File: src/rtl/truth_table_pkg.sv
// Shared constants, sweep FSM state encoding and index-width helper for the truth-table sweeper.
// Combinational definitions only; no timing or flow control lives here.
package truth_table_pkg;

   localparam int DEF_NUM_IN = 4;
   localparam int DEF_NUM_FN = 10;

   typedef enum logic [1:0] {
      IDLE  = 2'd0,
      SWEEP = 2'd1,
      DONE  = 2'd2
   } state_t;

   // Index width that stays at least one bit even for a single entry.
   function automatic int idx_w(input int n);
      return (n <= 1) ? 1 : $clog2(n);
   endfunction

endpackage

File: src/rtl/tt_store.sv
// Truth-table register file: one write port, one read port returning every function at a minterm.
// Write visible next cycle; read is combinational; no backpressure, out-of-range writes are dropped.
module tt_store
   import truth_table_pkg::*;
#(
   parameter int NUM_IN = DEF_NUM_IN,
   parameter int NUM_FN = DEF_NUM_FN,
   parameter int FN_W   = idx_w(DEF_NUM_FN)
) (
   input  logic                  clk,
   input  logic                  rst,
   input  logic                  wr_en,
   input  logic [FN_W-1:0]       wr_fn,
   input  logic [2**NUM_IN-1:0]  wr_table,
   input  logic [NUM_IN-1:0]     rd_idx,
   output logic [NUM_FN-1:0]     rd_bits
);

   logic [NUM_FN-1:0][2**NUM_IN-1:0] tables;

   // Only indices that match a real channel write; anything else falls through untouched.
   always_ff @(posedge clk) begin
      if (rst) begin
         tables <= '0;
      end else begin
         for (int k = 0; k < NUM_FN; k++) begin
            if (wr_en && wr_fn == FN_W'(k)) begin
               tables[k] <= wr_table;
            end
         end
      end
   end

   always_comb begin
      rd_bits = '0;
      for (int k = 0; k < NUM_FN; k++) begin
         rd_bits[k] = tables[k][rd_idx];
      end
   end

endmodule

File: src/rtl/truth_table_sweeper.sv
// Sweeps every minterm of NUM_FN stored truth tables, one row per accepted valid/ready beat.
// First row one cycle after start; rows hold while row_ready is low; cfg writes only taken in IDLE.
module truth_table_sweeper
   import truth_table_pkg::*;
#(
   parameter int NUM_IN = DEF_NUM_IN,
   parameter int NUM_FN = DEF_NUM_FN
) (
   input  logic                       clk,
   input  logic                       rst,
   input  logic                       cfg_valid,
   output logic                       cfg_ready,
   input  logic [idx_w(NUM_FN)-1:0]   cfg_fn,
   input  logic [2**NUM_IN-1:0]       cfg_table,
   input  logic                       start,
   output logic                       busy,
   output logic                       row_valid,
   input  logic                       row_ready,
   output logic [NUM_IN-1:0]          row_idx,
   output logic [NUM_FN-1:0]          row_out,
   output logic                       done
);

   localparam int FN_W = idx_w(NUM_FN);
   localparam logic [NUM_IN-1:0] LAST_ROW = '1;

   state_t              state, state_nxt;
   logic [NUM_IN-1:0]   cnt, cnt_nxt;
   logic [NUM_FN-1:0]   rd_bits;
   logic                wr_en;

   assign wr_en = cfg_valid && (state == IDLE);

   tt_store #(
      .NUM_IN (NUM_IN),
      .NUM_FN (NUM_FN),
      .FN_W   (FN_W)
   ) u_store (
      .clk      (clk),
      .rst      (rst),
      .wr_en    (wr_en),
      .wr_fn    (cfg_fn),
      .wr_table (cfg_table),
      .rd_idx   (cnt),
      .rd_bits  (rd_bits)
   );

   always_ff @(posedge clk) begin
      if (rst) begin
         state <= IDLE;
         cnt   <= '0;
      end else begin
         state <= state_nxt;
         cnt   <= cnt_nxt;
      end
   end

   always_comb begin
      state_nxt = state;
      cnt_nxt   = cnt;
      cfg_ready = 1'b0;
      busy      = 1'b0;
      row_valid = 1'b0;
      row_idx   = '0;
      row_out   = '0;
      done      = 1'b0;
      case (state)
         IDLE: begin
            cfg_ready = 1'b1;
            if (start) begin
               state_nxt = SWEEP;
               cnt_nxt   = '0;
            end
         end
         SWEEP: begin
            busy      = 1'b1;
            row_valid = 1'b1;
            row_idx   = cnt;
            row_out   = rd_bits;
            // The last row exits to DONE instead of wrapping the counter.
            if (row_ready) begin
               if (cnt == LAST_ROW) begin
                  state_nxt = DONE;
                  cnt_nxt   = '0;
               end else begin
                  cnt_nxt = cnt + NUM_IN'(1);
               end
            end
         end
         DONE: begin
            busy      = 1'b1;
            done      = 1'b1;
            state_nxt = IDLE;
         end
         default: begin
            state_nxt = IDLE;
            cnt_nxt   = '0;
         end
      endcase
   end

endmodule

File: config.mk
export PLATFORM = ihp-sg13g2
export DESIGN_NAME = truth_table_sweeper
export DESIGN_NICKNAME = d
export VERILOG_FILES = /design/src/rtl/truth_table_pkg.sv /design/src/rtl/tt_store.sv /design/src/rtl/truth_table_sweeper.sv
export SDC_FILE = /design/constraint.sdc
export NUM_CORES = 1
export LEC_CHECK = 0
export ABC_AREA = 0
export BUFFER_PORTS_ARGS = -buffer_cell sg13g2_buf_2
export CELL_PAD_IN_SITES_DETAIL_PLACEMENT = 0
export CELL_PAD_IN_SITES_GLOBAL_PLACEMENT = 1
export CORE_UTILIZATION = 54
export DETAILED_ROUTE_END_ITERATION = 12
export PLACE_DENSITY_LB_ADDON = 0.25
export RECOVER_POWER = 25
export SLEW_MARGIN = 20
export SYNTH_ARGS = -nofsm -noshare
export SYNTH_HDL_FRONTEND = slang
export SYNTH_SLANG_ARGS = --single-unit
File: constraint.sdc
create_clock -name clk -period 2 [get_ports clk]
set_clock_uncertainty 0.05 [all_clocks]
set_input_delay 0.1 -clock clk [delete_from_list [all_inputs] [get_ports clk]]
set_output_delay 0.1 -clock clk [all_outputs]
set_load 0.01 [all_outputs]
==> flow_metrics.py, run 1 <==
metrics = {
    "synthesis": {
        "avgSynthCellArea_um2": 17.3,
        "synth_most_common_cell": "nand2_1",
        "netlist_top_cells_area": "dfrbpq_1 (51%), nand2_1 (13%), mux4_1 (7.8%)",
        "ys.flop_type": "dfrbpq_1",
        "syn_inst": 927,
        "synth_comb_area_leader": "simple AND/OR/NAND/NOR gates",
        "syn_area_mm2": 0.0160,
        "ys_seq_area_share_pct": 50.7,
        "synth_xor_area_share_pct": 0,
        "yosysWarnings": 1,
        "synth_compound_area_share_pct": 13.4,
        "ys_types": 31,
        "yosys.area_share.simple_pct": 20.5,
        "yosysTopAreaCell": "dfrbpq_1",
        "muxShareOfSynthArea_pct": 8.63,
        "yosys-top-cells-count": "nand2_1 (290), dfrbpq_1 (166), a21oi_1 (138)",
        "ys_seq_elements": 166,
        "synth_top_area_share_pct": 50.7,
    },
    "drt": {
        "vias": 7006,
        "metal2_length_um": 17300,
        "wl_metal3_um": 14500,
        "via_per_inst": 5.71,
        "dr.pass1.iters": 4,
        "wirelength_um": 32600,
        "drtAntennaViolNets": 0,
        "wl_metal4_um": 833,
        "wl_per_cell_um": 26.6,
        "drt_iter0_drc": 292,
        "drc_errors": 0,
    },
    "worst_hold_path": {
        "hold_end": "u_store.tables[132]",
        "min_path_cells": 4,
        "hp-start": "cfg_fn[0]",
        "hp-class": "in -> reg",
    },
    "finish": {
        "drive_gt1_share_pct": 14.9,
        "multi_input_area_mm2": 0.00680,
        "stdcell_count": 1226,
        "postLayoutCellArea_mm2": 0.0193,
        "seq_area_mm2": 0.00813,
        "area_delta_synth_final_pct": 20.1,
        "n_fill_cell": 1470,
        "fin_nets": 1247,
        "insertedDiodeCount": 0,
    },
    "sta": {
        "rsz0062_at_grt": "false",
        "setup-violations-final": 0,
        "tightestPinTransition_ps": 383,
        "period_share_pct": 91.9,
        "worst_slack_ps": 161,
        "drv_fanout": 1,
        "fmax_mhz": 544,
        "slew_headroom_pct": 84.7,
        "period_minus_slack_ps": 1840,
        "hold_violations": 0,
        "drv_slew": 0,
        "tns_ps": 0,
    },
    "placement": {
        "dpl_cell_area_mm2": 0.0174,
        "dp.cells": 1150,
        "dp_hpwl_um": 24500,
        "gp_congestion": 0.478,
        "portBuffers": 42,
        "place_ws_ps": 417,
    },
    "grt": {
        "grt_use_total_pct": 10.4,
        "grt_pass1_wl_um": 50300,
        "first_global_vias": 7276,
        "gr-total-overflow": 0,
        "grt_max_degree": 17,
        "antenna_found_initial": 0,
    },
    "clocking": {
        "htree_num_levels": 5,
        "cts_buffers": 49,
        "cts_root_buffer": "buf_8",
        "cts_tree": "built",
        "clock_latency_ps": 370,
        "cts_sinks": 166,
        "clockBufferDepth": 3,
        "clkTransAtPathRegs_ps": 30,
    },
    "outcome": {
        "status": "finished with violations",
        "violations": "fanout limit",
    },
    "worst_setup_path": {
        "timing.rr.end": "u_store.tables[34]",
        "cp-start-kind": "flip-flop",
        "ff2ff_path_depth": 7,
        "crit_top_cell": "buf_2",
        "crit_path_cell_trace": "buf_2, buf_2, mux4_1, and2_1, a21oi_1, o21ai_1, buf_2",
        "cp-end-kind": "output port",
        "critPathArrivalTime_ps": 1690,
        "crit_path_max_fanout": 8,
        "crit_type": "reg -> out",
        "crit_required_ps": 1850,
        "worst_path_max_delay_cell": "mux4_1",
        "slowest_delay_ps": 280,
        "rrSetupSlack_ps": 190,
        "timing.rr.start": "state[0]",
    },
    "die": {
        "dieArea_mm2": 0.0430,
        "coreArea_mm2": 0.0292,
        "num_rows": 45,
        "die_w_um": 207,
        "die_h_um": 207,
        "io_pins": 43,
        "initial_core_util_pct": 54.9,
        "nWellTaps": 0,
    },
    "power": {
        "pwr-share-seq_pct": 54.1,
        "ir_worst_vdd_mv": 6.63,
        "pwr-share-comb_pct": 4.4,
        "swShare_pct": 16.1,
        "p_clk_share_pct": 41.5,
        "leakagePower_nw": 722,
        "cellPowerDensity_mw_per_mm2": 437,
        "p_sw_w": 0.00135,
        "internal-power_w": 0.00706,
    },
    "job": {
        "drv_cap": 0,
    },
}
[worst max path at each step]
stage | from | end | slack, ps | cells past startpoint
finish | cnt[0] | row_out[6] | 160 | 7
global route | state[0] | u_store.tables[34] | 50 | 7
CTS | cnt[0] | row_out[3] | 10 | 6
detailed placement | cnt[0] | row_out[3] | 420 | 6
global placement | cnt[0] | row_out[6] | 440 | 7
floorplan | state[0] | u_store.tables[53] | 750 | 8
[layout make-up]
type / count / share of cell area (%)
tie cells: 166 / 6.26
multi-input cells: 658 / 35.3
clock buffers: 49 / 7.81
flip-flops and latches: 166 / 42.2
repair buffers: 173 / 7.98
inverters: 8 / 0.226
clock inverters: 6 / 0.170
[routing by layer]
metal / GRT usage, % / part of all wire [%]
Metal2: 26.0 / 53
Metal3: 16.4 / 44
Metal4: 0.124 / 2.6
Metal5: 0 / 0.046
[per-stage QoR]
stage | util (%) | power, W | hold WS (ps)
after global routing | 65.9 | 0.00861 | 52.2
after global placement | 59.5 | 0.00493 | 222
after floorplan | - | 0.00483 | 182
after detailed placement | 59.5 | 0.00494 | 231
after CTS | 66.0 | 0.00842 | 36.5
final | 65.9 | 0.00842 | 45.0
[worst max-delay path: cells and delay by family (launching register included)]
| kind | cells | cell delay (ps) |
|---|---|---|
| buf+inv | 3 | 460 |
| compound gates | 2 | 230 |
| simple gates | 1 | 80 |
| flops | 1 | 260 |
| mux | 1 | 280 |
[sequential cells by signal (all words and copies together) (netlist names)]
| name | count |
|---|---|
| state | 2 |
| cnt | 4 |
| u_store.tables | 160 |
[placed cells by master (no fill, tap or decap), drive strengths merged, types with 12 or more instances in the layout]
cell,instances
o21ai,25
a21oi,178
dfrbpq,166
dlygate4sd3,21
and2,15
mux4,33
buf,201
inv,14
nand2b,16
tiehi,166
nand2,333
nor2,12
[power groups by stage]
stage / Combinational [W] / Clock, W / Sequential [W]
finish: 0.000372 / 0.00349 / 0.00455
global route: 0.000408 / 0.00365 / 0.00455
CTS: 0.000369 / 0.00350 / 0.00455
detailed placement: 0.000345 / 0 / 0.00459
global placement: 0.000345 / 0 / 0.00459
floorplan: 0.000248 / 0 / 0.00458
[cell families after synthesis]
family / Yosys count
buf+inv: 102
mux: 40
other cells: 1
flops: 166
compound gates: 211
simple gates: 407
[what timing repair did]
action,in CTS,in global routing
setup endpoints to repair,0,6
hold buffers,21,0
setup buffers,0,0
endpoints found under the hold margin,64,0
gates resized for setup,0,3
No activity file was read; power rests on OpenSTA's default activity.
==> inputs of run 2 (changes only) <==
--- a/config.mk
+++ b/config.mk
@@ -5,11 +5,12 @@
 export SDC_FILE = /design/constraint.sdc
 export NUM_CORES = 1
 export LEC_CHECK = 0
-export ABC_AREA = 0
+export ABC_AREA = 1
 export BUFFER_PORTS_ARGS = -buffer_cell sg13g2_buf_2
 export CELL_PAD_IN_SITES_DETAIL_PLACEMENT = 0
 export CELL_PAD_IN_SITES_GLOBAL_PLACEMENT = 1
 export CORE_UTILIZATION = 54
+export CTS_BUF_LIST = sg13g2_buf_4 sg13g2_buf_8
 export DETAILED_ROUTE_END_ITERATION = 12
 export PLACE_DENSITY_LB_ADDON = 0.25
 export RECOVER_POWER = 25
==> flow_metrics.py, run 2 <==
metrics = {
    "synthesis": {
        "netlist_top_cells_area": "dfrbpq_1 (48%), nor2_1 (12%), nand3_1 (5.3%)",
        "ys_types": 24,
        "yosys-top-cells-count": "nor2_1 (270), dfrbpq_1 (166), nand3_1 (98)",
        "synth_xor_area_share_pct": 0,
        "synth_comb_area_leader": "simple AND/OR/NAND/NOR gates",
        "yosysTopAreaCell": "dfrbpq_1",
        "synth_compound_area_share_pct": 8.38,
        "syn_area_mm2": 0.0168,
        "yosys.area_share.simple_pct": 33.6,
        "synth_most_common_cell": "nor2_1",
        "ys_seq_elements": 166,
        "avgSynthCellArea_um2": 14.8,
        "yosysWarnings": 1,
        "syn_inst": 1141,
        "ys.flop_type": "dfrbpq_1",
        "synth_top_area_share_pct": 48.3,
        "muxShareOfSynthArea_pct": 0,
        "ys_seq_area_share_pct": 48.3,
    },
    "sta": {
        "drv_fanout": 1,
        "tightestPinTransition_ps": 597,
        "setup-violations-final": 0,
        "rsz0062_at_grt": "false",
        "drv_slew": 0,
        "hold_violations": 0,
        "hold_ws_ps": 30.1,
        "tns_ps": 0,
        "period_share_pct": 91.6,
        "fmax_mhz": 546,
        "period_minus_slack_ps": 1830,
        "slew_headroom_pct": 76.2,
    },
    "drt": {
        "routed.top_layer": "Metal5",
        "drc_errors": 0,
        "wl_per_cell_um": 25.4,
        "drt_iter0_drc": 510,
        "drtAntennaViolNets": 0,
        "metal2_length_um": 19100,
        "dr.pass1.iters": 4,
        "via_per_inst": 5.66,
        "wl_metal4_um": 1290,
        "wirelength_um": 37100,
        "vias": 8253,
        "wl_metal3_um": 16600,
    },
    "grt": {
        "antenna_found_initial": 0,
        "gr-total-overflow": 0,
        "grt_max_degree": 17,
        "first_global_vias": 8180,
        "grt_pass1_wl_um": 57000,
        "grt_use_total_pct": 11.2,
    },
    "worst_setup_path": {
        "cp-end-kind": "output port",
        "critPathArrivalTime_ps": 1680,
        "ff2ff_path_depth": 8,
        "crit_path_max_fanout": 8,
        "timing.rr.start": "state[0]",
        "timing.rr.end": "u_store.tables[103]",
        "rrSetupSlack_ps": 210,
        "cp-start-kind": "flip-flop",
        "crit_type": "reg -> out",
        "crit_required_ps": 1850,
    },
    "die": {
        "die_w_um": 212,
        "coreArea_mm2": 0.0306,
        "initial_core_util_pct": 55.0,
        "die_h_um": 212,
        "nWellTaps": 0,
        "dieArea_mm2": 0.0448,
        "num_rows": 46,
        "io_pins": 43,
    },
    "clocking": {
        "clkTransAtPathRegs_ps": 30,
        "cts_root_buffer": "buf_8",
        "htree_num_levels": 5,
        "cts_sinks": 166,
        "clock_latency_ps": 310,
        "cts_tree": "built",
        "clockBufferDepth": 3,
        "postCtsSetupRepairBufs": 0,
        "cts_buffers": 49,
    },
    "power": {
        "p_sw_w": 0.00144,
        "ir_worst_vdd_mv": 5.63,
        "internal-power_w": 0.00655,
        "leakagePower_nw": 766,
        "p_clk_share_pct": 35.3,
        "pwr-share-comb_pct": 7.1,
        "cellPowerDensity_mw_per_mm2": 405,
        "pwr-share-seq_pct": 57.6,
        "swShare_pct": 18.1,
    },
    "finish": {
        "area_delta_synth_final_pct": 17.2,
        "postLayoutCellArea_mm2": 0.0197,
        "layout_common_cells": "nor2_1 (271), dfrbpq_1 (166), tiehi (166)",
        "seq_area_mm2": 0.00813,
        "multi_input_area_mm2": 0.00702,
        "largest_reg_flops": 160,
        "insertedDiodeCount": 0,
        "fin_nets": 1480,
        "regMostFlops": "u_store.tables",
        "drive_gt1_share_pct": 11.3,
        "reg_top3": "u_store.tables (160), cnt (4), state (2)",
        "mostFrequentLayoutCell": "nor2_1",
        "n_fill_cell": 1654,
    },
    "outcome": {
        "status": "finished with violations",
        "violations": "fanout limit",
    },
    "placement": {
        "dpl_cell_area_mm2": 0.0183,
        "portBuffers": 42,
        "dp_hpwl_um": 27500,
        "gp_congestion": 0.483,
    },
    "job": {
        "drv_cap": 0,
    },
    "worst_hold_path": {
        "hp-class": "in -> reg",
        "hold_end": "u_store.tables[32]",
        "min_path_cells": 3,
        "hp-start": "cfg_table[0]",
    },
}
## run 2: cell count changes in the layout (fill, tap and decap cells not counted), moves of 43 or more
cell / before / now
inv_1: 14 / 69
a21oi_1: 138 / 75
nand2_2: 44 / 1
nor3_2: 1 / 45
nand3_1: 7 / 98
nor3_1: 6 / 78
nor2_1: 12 / 271
nand2_1: 289 / 86
## run 2: repair_timing
| item | in CTS | in global routing |
|---|---|---|
| endpoints found under the hold margin | 25 | 2 |
| hold buffers | 15 | 2 |
| resized for setup | 0 | 5 |
| setup endpoints to repair | 0 | 3 |
## run 2: how the worst max path moves through the flow
stage | start | endpoint | slack (ps) | cells past startpoint
floorplan | state[0] | u_store.tables[62] | 940 | 6
global placement | cnt[1] | row_out[3] | 390 | 11
detailed placement | cnt[1] | row_out[3] | 370 | 11
CTS | cnt[1] | row_out[3] | 20 | 11
global route | cnt[1] | row_out[5] | 5 | 9
finish | cnt[1] | row_out[3] | 170 | 8
## run 2: cell families (layout without fill, tap and decap cells)
family | count (synthesis) | after routing
DFF | 166 | 166
buffers and inverters | 173 | 326
AOI/OAI and AO/OA | 147 | 147
other | 1 | 166
and+or+nand+nor | 654 | 654
## run 2: cell type report
class                   count  share of cell area (%)
inverters                  73                    2.49
clock inverters             6                   0.165
flip-flops and latches    166                    41.2
clock buffers              49                    5.86
repair buffers            198                    8.62
multi-input cells         801                    35.6
tie cells                 166                    6.10
## run 2: critical path: stages (launching register included)
cell,delay (ps)
dfrbpq_1,240
inv_1,140
buf_1,210
buf_1,270
nand3_1,130
nand2_1,80
nand3_1,90
a21oi_1,110
buf_2,120
## run 2: layer usage
metal / track usage [%] / up-vias
Metal2: 27.8 / 3744
Metal3: 18.0 / 208
Metal1: - / 4295
Metal5: 0 / -
Metal4: 0 / 6
## run 2: power groups by stage
stage / Combinational [W] / Clock [W] / Sequential (W)
final: 0.000568 / 0.00283 / 0.00461
after global routing: 0.000634 / 0.00299 / 0.00461
after CTS: 0.000561 / 0.00285 / 0.00460
after detailed placement: 0.000541 / 0 / 0.00464
after global placement: 0.000537 / 0 / 0.00464
after floorplan: 0.000366 / 0 / 0.00463
## run 2: stage by stage
step	cells	util [%]	power, W	setup slack, ps
global placement	1387	59.8	0.00518	394
finish	1459	64.4	0.00800	168
detailed placement	1387	59.8	0.00518	367
global route	1459	64.4	0.00823	5.09
floorplan	1306	-	0.00500	940
CTS	1457	64.5	0.00801	21.9
==> inputs of run 3 (changes only) <==
==> constraint.sdc (replaced) <==
create_clock -name clk -period 2 [get_ports clk]
set_clock_uncertainty 0.05 [all_clocks]
set_input_delay 0.1 -clock clk [delete_from_list [all_inputs] [get_ports clk]]
set_output_delay 0.1 -clock clk [all_outputs]
set_load 0.005 [all_outputs]
==> flow_metrics.py, run 3 (synthesis results as in run 2) <==
metrics = {
    "sta": {
        "rsz0062_at_grt": "false",
        "period_minus_slack_ps": 1850,
        "hold_violations": 0,
        "drv_fanout": 1,
        "hold_ws_ps": 17.4,
        "drv_slew": 0,
        "slew_headroom_pct": 82.2,
        "setup-violations-final": 0,
        "tightestPinTransition_ps": 448,
        "tns_ps": 0,
        "fmax_mhz": 541,
        "period_share_pct": 92.5,
    },
    "finish": {
        "mostFrequentLayoutCell": "nor2_1",
        "insertedDiodeCount": 0,
        "reg_top3": "u_store.tables (160), cnt (4), state (2)",
        "area_delta_synth_final_pct": 16.0,
        "postLayoutCellArea_mm2": 0.0195,
        "fin_nets": 1464,
        "largest_reg_flops": 160,
        "drive_gt1_share_pct": 11.6,
        "layout_common_cells": "nor2_1 (270), dfrbpq_1 (166), tiehi (166)",
        "regMostFlops": "u_store.tables",
        "stdcell_count": 1443,
        "n_fill_cell": 1669,
    },
    "clocking": {
        "htree_num_levels": 5,
        "cts_root_buffer": "buf_8",
        "cts_tree": "built",
        "cts_sinks": 166,
        "cts_buffers": 49,
        "clockBufferDepth": 3,
        "clock_latency_ps": 310,
        "postCtsSetupRepairBufs": 0,
        "clkTransAtPathRegs_ps": 30,
    },
    "worst_hold_path": {
        "min_path_cells": 3,
        "hp-class": "in -> reg",
    },
    "power": {
        "pwr-share-comb_pct": 6.9,
        "p_sw_w": 0.00145,
        "pwr-share-seq_pct": 57.7,
        "leakagePower_nw": 774,
        "internal-power_w": 0.00654,
        "cellPowerDensity_mw_per_mm2": 409,
        "swShare_pct": 18.1,
        "ir_worst_vdd_mv": 8.95,
        "p_clk_share_pct": 35.4,
    },
    "outcome": {
        "status": "finished with violations",
        "violations": "fanout limit",
    },
    "worst_setup_path": {
        "cp-start-kind": "flip-flop",
        "crit_path_max_fanout": 8,
        "crit_buf_inv": 2,
        "worst_path_max_delay_cell": "nand2_1",
        "ff2ff_path_depth": 8,
        "path_delay_family": "simple AND/OR/NAND/NOR gates",
        "crit_type": "reg -> reg",
        "cp-end-kind": "flip-flop",
        "path_depth": 8,
        "critPathArrivalTime_ps": 1980,
        "crit_path_cell_trace": "nor3_1, nand2_1, nor2_2, nand2_1, buf_1, buf_1, nor2_1, nor3_2",
        "crit_required_ps": 2130,
        "slowest_delay_ps": 340,
    },
    "grt": {
        "grt_use_total_pct": 11.3,
        "gr-total-overflow": 0,
        "first_global_vias": 8228,
        "antenna_found_initial": 0,
        "grt_pass1_wl_um": 57100,
        "grt_max_degree": 17,
    },
    "die": {
        "initial_core_util_pct": 55.0,
        "nWellTaps": 0,
        "die_h_um": 212,
        "dieArea_mm2": 0.0448,
        "io_pins": 43,
        "num_rows": 46,
        "die_w_um": 212,
        "coreArea_mm2": 0.0306,
    },
    "drt": {
        "drc_errors": 0,
        "via_per_inst": 5.70,
        "dr.pass1.iters": 5,
        "drt_iter0_drc": 421,
        "wirelength_um": 37700,
        "drtAntennaViolNets": 0,
        "wl_per_cell_um": 26.2,
        "vias": 8232,
    },
    "placement": {
        "dp_hpwl_um": 28000,
        "gp_congestion": 0.494,
        "dpl_cell_area_mm2": 0.0182,
        "dp.cells": 1380,
        "portBuffers": 42,
    },
    "job": {
        "drv_cap": 0,
    },
}
==> run 3: cell count changes in the layout (fill, tap and decap cells not counted), sizes merged <==
cell / before / now
dlygate4sd3: 17 / 8
buf: 230 / 223
==> run 3: final cells by class <==
| cell class | count | area (µm²) | area share (%) |
|---|---|---|---|
| flip-flops and latches | 166 | 8130 | 41.6 |
| multi-input cells | 801 | 7050 | 36.1 |
| repair buffers | 182 | 1470 | 7.52 |
| tie cells | 166 | 1200 | 6.17 |
| clock buffers | 49 | 1160 | 5.92 |
| inverters | 73 | 494 | 2.53 |
| clock inverters | 6 | 32.7 | 0.167 |
==> run 3: path summary, 6_finish.rpt <==
path	to	slack, ps	start
setup / recovery	u_store.tables[46]	150	state[0]
hold reg to reg	u_store.tables[144]	240	u_store.tables[144]
setup reg to reg	u_store.tables[46]	150	state[0]
hold / removal	u_store.tables[17]	20	cfg_table[1]
==> run 3: power by group through the flow <==
| stage | logic [W] | registers, W | clock network (W) |
|---|---|---|---|
| global route | 0.000618 | 0.00461 | 0.00299 |
| floorplan | 0.000363 | 0.00463 | 0 |
| CTS | 0.000550 | 0.00461 | 0.00284 |
| global placement | 0.000534 | 0.00464 | 0 |
| detailed placement | 0.000538 | 0.00465 | 0 |
| finish | 0.000554 | 0.00461 | 0.00283 |
==> run 3: layer usage <==
metal | up-vias | wire, µm | global-route usage, %
Metal2 | 3784 | 19600 | 28.2
Metal4 | 2 | 1360 | 0.0593
Metal5 | - | 12 | 0
Metal1 | 4256 | - | -
Metal3 | 190 | 16800 | 18.0
==> run 3: timing repair <==
item / in CTS / in global routing
hold buffers: 8 / 0
resized for setup: 0 / 3
setup endpoints to repair: 0 / 4
hold endpoints to repair: 12 / 0
==> run 3: worst register-to-register path, delay by kind of cell, from the launching register on <==
| kind | cells | stage delay, ps |
|---|---|---|
| flip-flops | 1 | 210 |
| buffers and inverters | 2 | 380 |
| AND/OR/NAND/NOR | 6 | 1080 |
==> run 3: per-stage QoR <==
stage               setup slack, ps  total power, W  util (%)
global route                   3.82         0.00822      63.8
finish                          150         0.00799      63.8
CTS                             153         0.00799      63.9
global placement                387         0.00518      59.6
floorplan                       940         0.00500         -
detailed placement              362         0.00518      59.6
